==> config.mk <==
export PLATFORM = asap7
export DESIGN_NAME = fxp_multiplier_seq_flat
export DESIGN_NICKNAME = d
export VERILOG_FILES = /design/src/rtl/fxp_arith_pkg.sv /design/src/rtl/fxp_multiplier_seq_if.sv /design/src/rtl/fxp_multiplier_seq.sv /design/src/flat_wrapper.sv
export SDC_FILE = /design/constraint.sdc
export NUM_CORES = 1
export LEC_CHECK = 0
export ABC_CLOCK_PERIOD_IN_PS = 1120
export BUFFER_PORTS_ARGS = -buffer_cell BUFx2_ASAP7_75t_R
export CAP_MARGIN = 20
export CORE_UTILIZATION = 39
export CORNER = WC
export DETAILED_ROUTE_END_ITERATION = 10
export GPL_TIMING_DRIVEN = 0
export SYNTH_ARGS = -nofsm -noshare
export SYNTH_HDL_FRONTEND = slang
export SYNTH_SLANG_ARGS = --single-unit
==> constraint.sdc <==
# times in ps, capacitances in fF
create_clock -name clk -period 1120 [get_ports clk]
set_clock_uncertainty 15 [all_clocks]
set_input_delay 112 -clock clk [delete_from_list [all_inputs] [get_ports clk]]
set_output_delay 112 -clock clk [all_outputs]
set_load 1 [all_outputs]
==> src/rtl/fxp_arith_pkg.sv <==
// Shared fixed-point helpers for the sequential divider/multiplier pair: width defaults,
// the FSM state type, and the sign/magnitude codec that keeps both blocks' formats identical.
package fxp_arith_pkg;

  localparam int QW_DEF  = 32;
  localparam int FW_DEF  = 16;
  localparam int MW_DEF  = 32;
  localparam int SM_MAXW = 128;

  typedef logic [SM_MAXW-1:0] sm_word_t;

  typedef enum logic [1:0] {
    IDLE = 2'd0,
    CALC = 2'd1,
    DONE = 2'd2
  } fxp_state_e;

  typedef struct packed {
    logic     sign;
    sm_word_t mag;
  } sm_dec_t;

  typedef struct packed {
    sm_word_t int_v;
    sm_word_t frac;
  } sm_enc_t;

  function automatic sm_word_t low_mask(input int w);
    return (sm_word_t'(1) << w) - sm_word_t'(1);
  endfunction

  // {sign, two's-complement magnitude} integer plus fraction magnitude -> {sign, unsigned magnitude}
  function automatic sm_dec_t sm_decode(input sm_word_t int_v, input sm_word_t frac,
                                        input int iw, input int fw);
    sm_dec_t  d;
    sm_word_t low;
    low    = int_v & low_mask(iw - 1);
    d.sign = |(int_v & (sm_word_t'(1) << (iw - 1)));
    if (d.sign) low = (~low + sm_word_t'(1)) & low_mask(iw - 1);
    d.mag  = (low << fw) | (frac & low_mask(fw));
    return d;
  endfunction

  // Inverse of sm_decode; a zero magnitude always encodes with a clear sign bit.
  function automatic sm_enc_t sm_encode(input logic sign, input sm_word_t mag,
                                        input int iw, input int fw);
    sm_enc_t  e;
    sm_word_t top;
    logic     s;
    s   = sign & (mag != '0);
    top = (mag >> fw) & low_mask(iw - 1);
    if (s) top = (~top + sm_word_t'(1)) & low_mask(iw - 1);
    e.int_v = top | (sm_word_t'(s) << (iw - 1));
    e.frac  = mag & low_mask(fw);
    return e;
  endfunction

endpackage

==> src/rtl/fxp_multiplier_seq_if.sv <==
// Request/response bundle of the sequential fixed-point multiplier.
interface fxp_multiplier_seq_if
  import fxp_arith_pkg::*;
#(
  parameter int QW = QW_DEF,
  parameter int FW = FW_DEF,
  parameter int MW = MW_DEF
) ();

  // Handshake: start is taken on an edge where busy is low, with operands sampled on that
  // same edge; busy stays high until done, and done is a one-cycle pulse after which
  // product_int/product_frac are valid and held until the next done or reset.
  logic            start;
  logic [QW-1:0]   quotient;
  logic [FW-1:0]   fractional;
  logic [MW-1:0]   multiplier;
  logic            busy;
  logic            done;
  logic [QW+MW-1:0] product_int;
  logic [FW-1:0]   product_frac;
  fxp_state_e      dbg_state;

  modport master (
    output start, quotient, fractional, multiplier,
    input  busy, done, product_int, product_frac, dbg_state
  );

  modport slave (
    input  start, quotient, fractional, multiplier,
    output busy, done, product_int, product_frac, dbg_state
  );

endinterface

==> src/rtl/fxp_multiplier_seq.sv <==
// Shift-add multiplier of a sign/magnitude fixed-point operand by a signed integer,
// one multiplier bit per clock; done is the (MW+1)th cycle after start is presented.
module fxp_multiplier_seq
  import fxp_arith_pkg::*;
#(
  parameter int QUOTIENT_WIDTH   = QW_DEF,
  parameter int FRACTIONAL_WIDTH = FW_DEF,
  parameter int MULT_WIDTH       = MW_DEF
) (
  input  logic                clk,
  input  logic                rstn,
  fxp_multiplier_seq_if.slave mul_if
);

  localparam int QW   = QUOTIENT_WIDTH;
  localparam int FW   = FRACTIONAL_WIDTH;
  localparam int MW   = MULT_WIDTH;
  localparam int AW   = QW - 1 + FW;
  localparam int ACCW = AW + MW;
  localparam int PW   = QW + MW;
  localparam int CW   = $clog2(MW + 1);
  localparam logic [CW-1:0] LAST = CW'(MW - 1);

  fxp_state_e      state_q, state_d;
  logic [CW-1:0]   cnt_q, cnt_d;
  logic [AW-1:0]   mag_a_q, mag_a_d;
  logic [MW-1:0]   mag_m_q, mag_m_d;
  logic [ACCW-1:0] acc_q, acc_d;
  logic            sign_q, sign_d;
  logic [PW-1:0]   pint_q, pint_d;
  logic [FW-1:0]   pfrac_q, pfrac_d;
  sm_dec_t         dec;
  sm_enc_t         enc;
  logic            unused_bits;

  always_comb begin
    state_d = state_q;
    cnt_d   = cnt_q;
    mag_a_d = mag_a_q;
    mag_m_d = mag_m_q;
    acc_d   = acc_q;
    sign_d  = sign_q;
    pint_d  = pint_q;
    pfrac_d = pfrac_q;
    dec     = sm_decode(sm_word_t'(mul_if.quotient), sm_word_t'(mul_if.fractional), QW, FW);
    enc     = '0;

    case (state_q)
      IDLE: begin
        if (mul_if.start) begin
          state_d = CALC;
          cnt_d   = '0;
          mag_a_d = dec.mag[AW-1:0];
          // Unsigned view of -2^(MW-1) is exactly 2^(MW-1), so no overflow case exists.
          mag_m_d = mul_if.multiplier[MW-1] ? -mul_if.multiplier : mul_if.multiplier;
          sign_d  = dec.sign ^ mul_if.multiplier[MW-1];
          acc_d   = '0;
        end
      end
      CALC: begin
        acc_d   = (acc_q << 1) + (mag_m_q[MW-1] ? ACCW'(mag_a_q) : '0);
        mag_m_d = mag_m_q << 1;
        cnt_d   = cnt_q + CW'(1);
        if (cnt_q == LAST) begin
          state_d = DONE;
          enc     = sm_encode(sign_q, sm_word_t'(acc_d), PW, FW);
          pint_d  = enc.int_v[PW-1:0];
          pfrac_d = enc.frac[FW-1:0];
        end
      end
      DONE:    state_d = IDLE;
      default: state_d = IDLE;
    endcase
  end

  always_ff @(posedge clk) begin
    if (!rstn) begin
      state_q <= IDLE;
      cnt_q   <= '0;
      mag_a_q <= '0;
      mag_m_q <= '0;
      acc_q   <= '0;
      sign_q  <= 1'b0;
      pint_q  <= '0;
      pfrac_q <= '0;
    end else begin
      state_q <= state_d;
      cnt_q   <= cnt_d;
      mag_a_q <= mag_a_d;
      mag_m_q <= mag_m_d;
      acc_q   <= acc_d;
      sign_q  <= sign_d;
      pint_q  <= pint_d;
      pfrac_q <= pfrac_d;
    end
  end

  assign mul_if.busy         = (state_q != IDLE);
  assign mul_if.done         = (state_q == DONE);
  assign mul_if.product_int  = pint_q;
  assign mul_if.product_frac = pfrac_q;
  assign mul_if.dbg_state    = state_q;

  assign unused_bits = ^{dec.mag[SM_MAXW-1:AW], enc.int_v[SM_MAXW-1:PW], enc.frac[SM_MAXW-1:FW]};

endmodule

==> src/flat_wrapper.sv <==
// flat-port wrapper written by rule: the top's interface ports become plain ports
module fxp_multiplier_seq_flat import fxp_arith_pkg::*;
#(
  parameter int QUOTIENT_WIDTH   = QW_DEF,
  parameter int FRACTIONAL_WIDTH = FW_DEF,
  parameter int MULT_WIDTH       = MW_DEF
)
  (clk, rstn, mul_if_start, mul_if_quotient, mul_if_fractional, mul_if_multiplier, mul_if_busy, mul_if_done, mul_if_product_int, mul_if_product_frac, mul_if_dbg_state);
  fxp_multiplier_seq_if #(.QW((32)), .FW((16)), .MW((32))) mul_if_i ();
  input  logic clk;
  input  logic rstn;
  input wire logic [$bits(mul_if_i.start)-1:0] mul_if_start;
  input wire logic [$bits(mul_if_i.quotient)-1:0] mul_if_quotient;
  input wire logic [$bits(mul_if_i.fractional)-1:0] mul_if_fractional;
  input wire logic [$bits(mul_if_i.multiplier)-1:0] mul_if_multiplier;
  output wire logic [$bits(mul_if_i.busy)-1:0] mul_if_busy;
  output wire logic [$bits(mul_if_i.done)-1:0] mul_if_done;
  output wire logic [$bits(mul_if_i.product_int)-1:0] mul_if_product_int;
  output wire logic [$bits(mul_if_i.product_frac)-1:0] mul_if_product_frac;
  output wire logic [$bits(mul_if_i.dbg_state)-1:0] mul_if_dbg_state;
  assign mul_if_i.start = mul_if_start;
  assign mul_if_i.quotient = mul_if_quotient;
  assign mul_if_i.fractional = mul_if_fractional;
  assign mul_if_i.multiplier = mul_if_multiplier;
  assign mul_if_busy = mul_if_i.busy;
  assign mul_if_done = mul_if_i.done;
  assign mul_if_product_int = mul_if_i.product_int;
  assign mul_if_product_frac = mul_if_i.product_frac;
  assign mul_if_dbg_state = mul_if_i.dbg_state;
  fxp_multiplier_seq #(.QUOTIENT_WIDTH(QUOTIENT_WIDTH), .FRACTIONAL_WIDTH(FRACTIONAL_WIDTH), .MULT_WIDTH(MULT_WIDTH)) u_core (.clk(clk), .rstn(rstn), .mul_if(mul_if_i));
endmodule
==> results of run 1 <==
## state kept, by name, summed over array words and instances, names as in the netlist
name and cells:
u_core.acc_q 78, u_core.cnt_q 6, u_core.mag_a_q 47, u_core.mag_m_q 32, u_core.mul_if.dbg_state 2, u_core.mul_if.product_frac 16, u_core.mul_if.product_int 64, u_core.sign_q 1
## report_power, final
group	switching [µW]	internal (µW)
Sequential	3.98	214
Combinational	93.7	83.8
Clock	81.9	97.1
## cells by family (layout without fill, tap and decap cells)
family                   count (synthesis)  after routing  synth area share, %
AND/OR/NAND/NOR                        982            983                 26.5
AO/OA/AOI/OAI                          867            867                 30.6
buffers and inverters                  456            710                 8.25
XOR/XNOR                               309            309                 14.0
flip-flops                             246            246                 20.2
adder cells (fa/ha/maj)                 11             11                0.426
## worst max-delay path, stage by stage, from the launching register on
cell and delay, ps:
DFFHQNx1 80, BUFx12 47, BUFx12f 33, BUFx12f 32, BUFx12f 46, NOR2x1 22, XNOR2x2 63, NAND3x1 25
AO221x2 58, AO21x2 52, AOI21x1 22, OR5x1 95, OA211x2 70, OR5x1 77, OR4x1 64, OR4x1 69
OA31x2 61, BUFx6f 44, OA21x2 32, XOR2x2 51, OA21x2 31
## stage by stage
stage	TNS, ps	instance area, µm²
after floorplan	0	356
after global placement	-9373	376
after detailed placement	-9689	376
after CTS	-18.2	389
after global routing	-770	393
final	-336	393
## metal layers
| metal | vias to the layer above | global-route usage [%] | share of wire, % |
|---|---|---|---|
| M1 | 10700 | - | - |
| M2 | 16600 | 28.8 | 35 |
| M3 | 2318 | 26.8 | 48 |
| M4 | 349 | 3.89 | 12 |
| M5 | 8 | 3.68 | 4.4 |
| M6 | 4 | 0 | 0.034 |
| M7 | - | 0.0215 | 0.025 |
## cells in the final DEF, fill, tap and decap left out, drive strengths merged, types with 4 or more instances in the layout
| master | n |
|---|---|
| AND2 | 187 |
| AND3 | 109 |
| AND4 | 50 |
| AND5 | 15 |
| AO21 | 150 |
| AO211 | 9 |
| AO22 | 35 |
| AO221 | 13 |
| AO222 | 4 |
| AO31 | 46 |
| AO32 | 67 |
| AOI21 | 73 |
| AOI211 | 12 |
| AOI22 | 8 |
| AOI221 | 5 |
| BUF | 526 |
| DFFHQN | 246 |
| INV | 183 |
| MAJ | 10 |
| NAND2 | 132 |
| NAND3 | 46 |
| NOR2 | 107 |
| NOR3 | 11 |
| OA21 | 207 |
| OA211 | 94 |
| OA22 | 7 |
| OA31 | 44 |
| OAI21 | 41 |
| OAI22 | 49 |
| OR2 | 111 |
| OR3 | 84 |
| OR4 | 107 |
| OR5 | 24 |
| XNOR2 | 231 |
| XOR2 | 78 |
## what timing repair did
item	4_1_cts	5_1_grt
setup buffers	34	23
setup endpoints to repair	61	50
gates resized for setup	69	38
pin swaps	41	60
gates cloned	2	4
hold buffers	0	0
## area by class of cell
class                      count  area, µm²  share of cell area [%]
timing repair buffer         227       17.3                    4.40
tap                          278       8.11                    2.06
sequential                   246       71.7                    18.3
inverter                     179       7.84                    2.00
clock inverter                 5      0.656                   0.167
clock buffer                  24       6.47                    1.65
multi-input combinational   2170        258                    65.6
buffer                       275       23.0                    5.85
## final timing paths
path	from	endpoint	cells past startpoint
hold reg to reg	u_core.mul_if.product_int[37]$_SDFFE_PN0P_	u_core.mul_if.product_int[37]$_SDFFE_PN0P_	1
hold / removal	mul_if_multiplier[30]	u_core.mag_m_q[31]$_SDFFE_PN0P_	3
setup reg to reg	u_core.mag_m_q[31]$_SDFFE_PN0P_	u_core.mul_if.product_int[7]$_SDFFE_PN0P_	20
setup / recovery	u_core.mag_m_q[31]$_SDFFE_PN0P_	u_core.mul_if.product_int[7]$_SDFFE_PN0P_	20
==> flow_summary.yaml, run 1 <==
finish:
  final_core_utilization_pct: 43.5
  diodes: 0
  drive_gt1_share_pct: 52.0
  nets: 3200
  instances_no_fill: 3404
  area_growth_pct: 10.5
  num-fill-cells: 4436
power:
  vdd_drop_max_uv: 987
  p_leak_uw: 5.47
  power_uw: 580
  powerDensity_nw_per_um2: 1480
worst_setup_path:
  critPathRequiredTime_ps: 1210
  endpoint_kind: "flip-flop"
  path_class: "reg2reg"
  worstPathMaxFanout: 10
  crit_arrival_ps: 1231
  start_kind: "flip-flop"
  r2r_slack_ps: -21
synth:
  synth_top_cell_area_share_pct: 20.2
  ys_async_sr_fraction_pct: 0
  synth_common_cells: "254 x BUFx2, 246 x DFFHQNx1, 221 x XNOR2x2"
  synth.most_common_cell: "BUFx2"
  synth-seq-cells: 246
  synth_ff_type: "DFFHQNx1"
  synthDistinctLibCells: 49
  syn-instance-count: 2871
  syn-num-nets: 2955
  avgSynthCellArea_um2: 0.124
  synth_warnings: 1
  yosysTopAreaCell: "DFFHQNx1"
  synth.area.top_cells: "DFFHQNx1 20%, XNOR2x2 10%, OA21x2 5.9%"
  seq_area_frac_synth_pct: 20.2
  netlist_area_um2: 356
placement:
  io_buffers: 165
  hpwlAfterDp_um: 9430
  dp_slack_ps: -189
  gp_congestion: 0.659
  placed_cells: 3314
die:
  dieWidth_um: 32.2
  die-area_um2: 1040
  die_h_um: 32.2
  ios: 167
  rows: 111
  start_util_pct: 39.4
  core_area_um2: 903
drt:
  ant_nets: 0
  first_pass_iters: 8
  drcViolationCount: 0
  viasPerCell: 8.80
  m2Wirelength_um: 4160
  wl_per_cell_um: 3.46
  dr_total_vias: 30000
  wl_m3_um: 5680
  wirelength_um: 11800
  wl_m4_um: 1410
  drt-initial-drc-count: 789
sta:
  slew_viol_final: 0
  finalCritPeriodShare_pct: 102
  tightest_slew_ps: 183
  max_slew_margin_pct: 42.8
  finalWorstSetupSlack_ps: -21.1
  period_needed_ps: 1141
  fmax_mhz: 876
  final-setup-viol-count: 37
  finalHoldViolations: 0
  rsz0062_at_grt: "true"
  hold_slack_ps: 17.3
clock_network:
  cts.clk_slew.worst_paths_ps: 23
  clk_path_buf_depth: 3
  cts_sinks: 246
  cts_buffers: 17
  clk_latency_ps: 130
  cts_tree: "done"
  htreeDepth: 1
  root_buffer: "BUFx8"
grt:
  grt_pass1_vias: 25600
  overflow: 0
  grt_max_degree: 22
  grt_pass1_wl_um: 16300
  grt_usage_pct: 13.0
flow_run:
  max_cap_viol_count: 0
run_status:
  violations: "negative setup slack"
  outcome: "finished with violations"
worst_hold_path:
  hold_class: "in2reg"
Note: power is estimated with default switching activity, not from simulation.
==> inputs of run 2 (changes only) <==
--- a/config.mk
+++ b/config.mk
@@ -5,6 +5,7 @@
 export SDC_FILE = /design/constraint.sdc
 export NUM_CORES = 1
 export LEC_CHECK = 0
+export ABC_AREA = 1
 export ABC_CLOCK_PERIOD_IN_PS = 1120
 export BUFFER_PORTS_ARGS = -buffer_cell BUFx2_ASAP7_75t_R
 export CAP_MARGIN = 20
==> flow_summary.yaml, run 2 <==
sta:
  fmax_mhz: 912
  tightest_slew_ps: 225
  period_needed_ps: 1096
  slew_viol_final: 0
  finalHoldViolations: 0
  max_slew_margin_pct: 29.6
  finalCritPeriodShare_pct: 97.9
  final-setup-viol-count: 0
worst_setup_path:
  start_kind: "flip-flop"
  critPathRequiredTime_ps: 1202
  r2r-end: "u_core.mul_if.product_int[22]$_SDFFE_PN0P_"
  reg2reg_depth: 21
  path_class: "reg2reg"
  reg2reg_from: "u_core.mag_m_q[31]$_SDFFE_PN0P_"
  endpoint_kind: "flip-flop"
  r2r_slack_ps: 24
  worstPathMaxFanout: 10
  crit_arrival_ps: 1178
finish:
  instances_no_fill: 3586
  final_cell_mix: "474 x INVx1, 345 x AOI21x1, 344 x NAND2x1, 333 x NOR2x1, 289 x BUFx2"
  largest_register_ffs: 78
  area_growth_pct: 8.78
  layout_commonest_cell: "INVx1"
  regMostFlops: "u_core.acc_q"
  nets: 3384
  register_area_um2: 71.7
  multi_input_comb_area_um2: 244
  num-fill-cells: 4984
  diodes: 0
  drive_gt1_share_pct: 30.2
clock_network:
  root_buffer: "BUFx8"
  clk_path_buf_depth: 3
  cts_sinks: 246
  clk_latency_ps: 130
  cts_buffers: 17
  cts.clk_slew.worst_paths_ps: 25
  htreeDepth: 1
  cts_tree: "done"
drt:
  viasPerCell: 7.43
  wl_per_cell_um: 2.81
  drcViolationCount: 0
  ant_nets: 0
  first_pass_iters: 6
  dr_total_vias: 26600
  wirelength_um: 10100
  drt-initial-drc-count: 446
synth:
  synth_top_cell_area_share_pct: 20.5
  synth_ff_type: "DFFHQNx1"
  syn-num-nets: 3169
  netlist_area_um2: 349
  synth.area.top_cells: "DFFHQNx1 21%, AOI21x1 12%, NAND2x1 8.8%"
  synth.most_common_cell: "INVx1"
  synth-seq-cells: 246
  avgSynthCellArea_um2: 0.113
  ys_async_sr_fraction_pct: 0
  yosysTopAreaCell: "DFFHQNx1"
  synth_warnings: 1
  seq_area_frac_synth_pct: 20.5
  synth_common_cells: "475 x INVx1, 350 x NAND2x1, 345 x AOI21x1"
  synthDistinctLibCells: 40
  syn-instance-count: 3085
die:
  ios: 167
  start_util_pct: 39.4
  die-area_um2: 1020
  core_area_um2: 887
  dieWidth_um: 31.9
  rows: 110
  die_h_um: 31.9
power:
  p_seq_share_pct: 39.7
  pwr-share-comb_pct: 28.7
  clkPwrFrac_pct: 31.7
  vdd_drop_max_uv: 1070
  powerDensity_nw_per_um2: 1460
  netSwitchingFraction_pct: 32.0
  internal-power_uw: 372
  power_uw: 555
  p_sw_uw: 178
  p_leak_uw: 5.00
grt:
  overflow: 0
  grt_max_degree: 24
  grt_usage_pct: 11.6
  grt_pass1_vias: 23400
  grt_pass1_wl_um: 14400
placement:
  io_buffers: 165
  gp_congestion: 0.644
  hpwlAfterDp_um: 8450
  placed_cells: 3526
worst_hold_path:
  min_to: "u_core.mag_a_q[46]$_SDFFE_PN0P_"
  hold_class: "in2reg"
  hp-start: "mul_if_quotient[30]"
  holdPathStages: 3
run_status:
  outcome: "finished clean"
flow_run:
  max_cap_viol_count: 0
## run 2: area by class of cell
cell class / count / area share, %
sequential: 246 / 18.9
tap: 276 / 2.12
timing repair buffer: 196 / 3.78
multi-input combinational: 2217 / 64.3
clock inverter: 7 / 0.299
buffer: 120 / 3.18
clock buffer: 22 / 1.59
inverter: 502 / 5.89
## run 2: stage by stage
stage | hold WS, ps | setup TNS [ps] | cell area, µm² | worst slack, ps | utilization (%)
final | 15.6 | 0 | 380 | 23.7 | 42.9
after global routing | 9.06 | -0.101 | 380 | -0.101 | 42.9
after floorplan | 67.5 | 0 | 349 | 140 | -
after CTS | 8.61 | 0 | 379 | 1.30 | 42.7
after detailed placement | 71.0 | -249 | 370 | -36.2 | 41.7
after global placement | 70.8 | -217 | 370 | -34.0 | 41.7
## run 2: kinds of logic (layout without fill, tap and decap cells)
family	count (synthesis)	after routing	share of synthesized area, %
flip-flops	246	246	20.5
AO/OA/AOI/OAI	868	868	27.6
AND/OR/NAND/NOR	1157	1157	33.2
adder cells (fa/ha/maj)	1	1	0.0584
XOR/XNOR	191	191	8.77
buffers and inverters	622	847	9.85
## run 2: power groups by stage
stage | clock, µW | sequential [µW] | combinational [µW]
4_1_cts | 177 | 220 | 158
2_1_floorplan | 0 | 226 | 127
3_3_place_gp | 0 | 227 | 154
5_1_grt | 183 | 220 | 165
6_report | 176 | 220 | 159
3_5_place_dp | 0 | 227 | 154
## run 2: what timing repair did
| item | in CTS | in global routing |
|---|---|---|
| gates cloned | 0 | 0 |
| pin swaps | 3 | 8 |
| setup buffers | 4 | 14 |
| setup endpoints to repair | 43 | 54 |
| hold buffers | 13 | 0 |
| hold endpoints to repair | 13 | 0 |
| gates resized for setup | 9 | 8 |
## run 2: how the worst max path moves through the flow
stage / start / end / cells past startpoint
2_1_floorplan: u_core.mag_m_q[31]$_SDFFE_PN0P_ / u_core.mul_if.product_int[53]$_SDFFE_PN0P_ / 26
3_3_place_gp: u_core.mag_m_q[31]$_SDFFE_PN0P_ / u_core.mul_if.product_int[59]$_SDFFE_PN0P_ / 22
3_5_place_dp: u_core.mag_m_q[31]$_SDFFE_PN0P_ / u_core.mul_if.product_int[59]$_SDFFE_PN0P_ / 22
4_1_cts: u_core.mag_m_q[31]$_SDFFE_PN0P_ / u_core.mul_if.product_int[37]$_SDFFE_PN0P_ / 25
5_1_grt: u_core.mag_m_q[31]$_SDFFE_PN0P_ / u_core.mul_if.product_int[53]$_SDFFE_PN0P_ / 26
6_report: u_core.mag_m_q[31]$_SDFFE_PN0P_ / u_core.mul_if.product_int[22]$_SDFFE_PN0P_ / 21
## run 2: layer usage
layer	vias to the layer above	track usage, %	wire [µm]
M1	10300	-	-
M5	0	1.48	207
M2	14900	28.4	4070
M3	1320	23.4	4830
M7	-	0	0
M4	160	2.77	961
M6	0	0	0
## run 2: worst max-delay path, cell delays in order, from the launching register on
cell	delay (ps)
DFFHQNx1	91
BUFx12f	38
BUFx12f	38
BUFx12f	34
NOR2x1	29
NAND2x2	35
FAx1	48
NAND3x1	60
OAI21x1	52
AOI21x1	53
OAI21x1	49
XOR2x2	64
NAND2x1	28
NOR2x1	45
NAND3x1	62
NOR2x2	60
NAND2x2	60
NOR2x1	51
XOR2x2	54
AOI21x1	19
NAND2x1	28
AOI21x1	22
==> inputs of run 3 (changes only) <==
--- a/config.mk
+++ b/config.mk
@@ -7,12 +7,14 @@
 export LEC_CHECK = 0
 export ABC_AREA = 1
 export ABC_CLOCK_PERIOD_IN_PS = 1120
-export BUFFER_PORTS_ARGS = -buffer_cell BUFx2_ASAP7_75t_R
+export BUFFER_PORTS_ARGS = -buffer_cell BUFx4_ASAP7_75t_R
 export CAP_MARGIN = 20
 export CORE_UTILIZATION = 39
 export CORNER = WC
 export DETAILED_ROUTE_END_ITERATION = 10
 export GPL_TIMING_DRIVEN = 0
+export SETUP_SLACK_MARGIN = 15.0
 export SYNTH_ARGS = -nofsm -noshare
 export SYNTH_HDL_FRONTEND = slang
 export SYNTH_SLANG_ARGS = --single-unit
+export TNS_END_PERCENT = 1
==> flow_summary.yaml, run 3 (synthesis gave the netlist of run 2 again) <==
finish:
  layout_commonest_cell: "INVx1"
  instances_no_fill: 3571
  register_area_um2: 71.7
  diodes: 0
  final_cell_mix: "475 x INVx1, 347 x NAND2x1, 345 x AOI21x1, 333 x NOR2x1, 246 x DFFHQNx1"
  largest_register_ffs: 78
  nets: 3368
  num-fill-cells: 4967
  regMostFlops: "u_core.acc_q"
  multi_input_comb_area_um2: 244
  drive_gt1_share_pct: 29.7
  area_growth_pct: 9.70
drt:
  drt-initial-drc-count: 446
  ant_nets: 0
  drcViolationCount: 0
  dr_total_vias: 26500
  viasPerCell: 7.41
  wl_per_cell_um: 2.81
  wirelength_um: 10000
  first_pass_iters: 3
worst_hold_path:
  hold_class: "in2reg"
  hp-start: "mul_if_fractional[5]"
worst_setup_path:
  cp_num_buf_inv: 6
  crit_path_cell_trace: "BUFx12f > BUFx12f > BUFx12f > NOR2x1 > NAND2x2 > FAx1 > NAND3x1 > OAI21x1 > BUFx3 > AOI21x1 > OAI21x1 > AOI21x1 > XOR2x2 > NAND2x1 > NOR3x1 > NAND3x2 > NOR3x2 > NAND2x2 > OAI21x1 > BUFx6f > BUFx6f > AOI21x1 > OAI21x1 > AOI21x1"
  worstPathMaxFanout: 10
  endpoint_kind: "flip-flop"
  cp_top_family: "simple AND/OR/NAND/NOR gates"
  path_class: "reg2reg"
  start_kind: "flip-flop"
  max_stage_delay_ps: 91
  worst_path_max_delay_cell: "DFFHQNx1"
  crit_arrival_ps: 1174
  reg2reg_from: "u_core.mag_m_q[31]$_SDFFE_PN0P_"
  critPathRequiredTime_ps: 1204
  cp-startpoint: "u_core.mag_m_q[31]$_SDFFE_PN0P_"
grt:
  grt_pass1_vias: 23300
  grt_usage_pct: 11.6
  overflow: 0
  grt_pass1_wl_um: 14400
  grt_max_degree: 22
power:
  pwr-share-comb_pct: 29.0
  power_uw: 554
  internal-power_uw: 376
  netSwitchingFraction_pct: 31.3
  p_leak_uw: 5.20
  p_sw_uw: 173
  p_seq_share_pct: 39.7
  vdd_drop_max_uv: 1110
  powerDensity_nw_per_um2: 1450
  clkPwrFrac_pct: 31.3
die:
  rows: 110
  ios: 167
  die-area_um2: 1020
  core_area_um2: 887
  dieWidth_um: 31.9
  die_h_um: 31.9
  start_util_pct: 39.4
sta:
  tightest_slew_ps: 213
  finalHoldViolations: 0
  hold_slack_ps: 14.8
  period_needed_ps: 1090
  slew_viol_final: 0
  rsz0062_at_grt: "true"
  final-setup-viol-count: 0
  max_slew_margin_pct: 33.4
  fmax_mhz: 917
  finalCritPeriodShare_pct: 97.3
clock_network:
  cts.clk_slew.worst_paths_ps: 24
  clk_latency_ps: 131
  clk_path_buf_depth: 3
  htreeDepth: 1
  hold_buffers: 0
  root_buffer: "BUFx8"
  cts_buffers: 17
  cts_sinks: 246
  cts_tree: "done"
placement:
  placed_cells: 3526
  gp_congestion: 0.639
  hpwlAfterDp_um: 8450
  io_buffers: 165
run_status:
  outcome: "finished clean"
flow_run:
  max_cap_viol_count: 0
-- run 3: final cells by class --
| type | count | area share (%) |
|---|---|---|
| clock inverter | 6 | 0.148 |
| tap | 276 | 2.10 |
| sequential | 246 | 18.7 |
| multi-input combinational | 2217 | 63.7 |
| timing repair buffer | 180 | 4.72 |
| inverter | 502 | 5.84 |
| buffer | 120 | 3.15 |
| clock buffer | 24 | 1.64 |
-- run 3: path summary, 6_finish.rpt --
path / slack, ps / to / cells past startpoint
worst min register to register: 71 / u_core.mag_a_q[16]$_SDFFE_PN0P_ / 1
worst min-delay path: 15 / u_core.mag_a_q[5]$_SDFFE_PN0P_ / 2
worst max register to register: 30 / u_core.mul_if.product_int[53]$_SDFFE_PN0P_ / 24
worst max-delay path: 30 / u_core.mul_if.product_int[53]$_SDFFE_PN0P_ / 24
-- run 3: power by group through the flow --
stage               clock [µW]  combinational, µW  sequential, µW
floorplan                    0                127             226
global placement             0                156             227
detailed placement           0                156             227
CTS                        175                158             220
global route               182                167             220
finish                     174                161             220
-- run 3: per-layer routing --
metal | vias to the layer above | global-route usage (%) | wire length, µm
M7 | - | 0 | 0
M6 | 0 | 0 | 0
M5 | 2 | 1.19 | 160
M4 | 136 | 2.89 | 980
M3 | 1339 | 23.6 | 4860
M2 | 14800 | 28.2 | 4040
M1 | 10200 | - | -
-- run 3: what timing repair did --
item	CTS	global route
pin swaps	5	7
gates resized for setup	4	9
setup buffers	8	7
setup endpoints to repair	51	54
-- run 3: per-stage QoR --
| step | setup TNS, ps | setup slack, ps | cell area [µm²] | utilization [%] |
|---|---|---|---|---|
| 2_1_floorplan | 0 | 140 | 349 | - |
| 3_3_place_gp | -158 | -28.1 | 374 | 42.2 |
| 3_5_place_dp | -139 | -26.2 | 374 | 42.2 |
| 4_1_cts | 0 | 14.2 | 382 | 43.1 |
| 5_1_grt | 0 | 5.25 | 383 | 43.2 |
| 6_report | 0 | 29.8 | 383 | 43.2 |
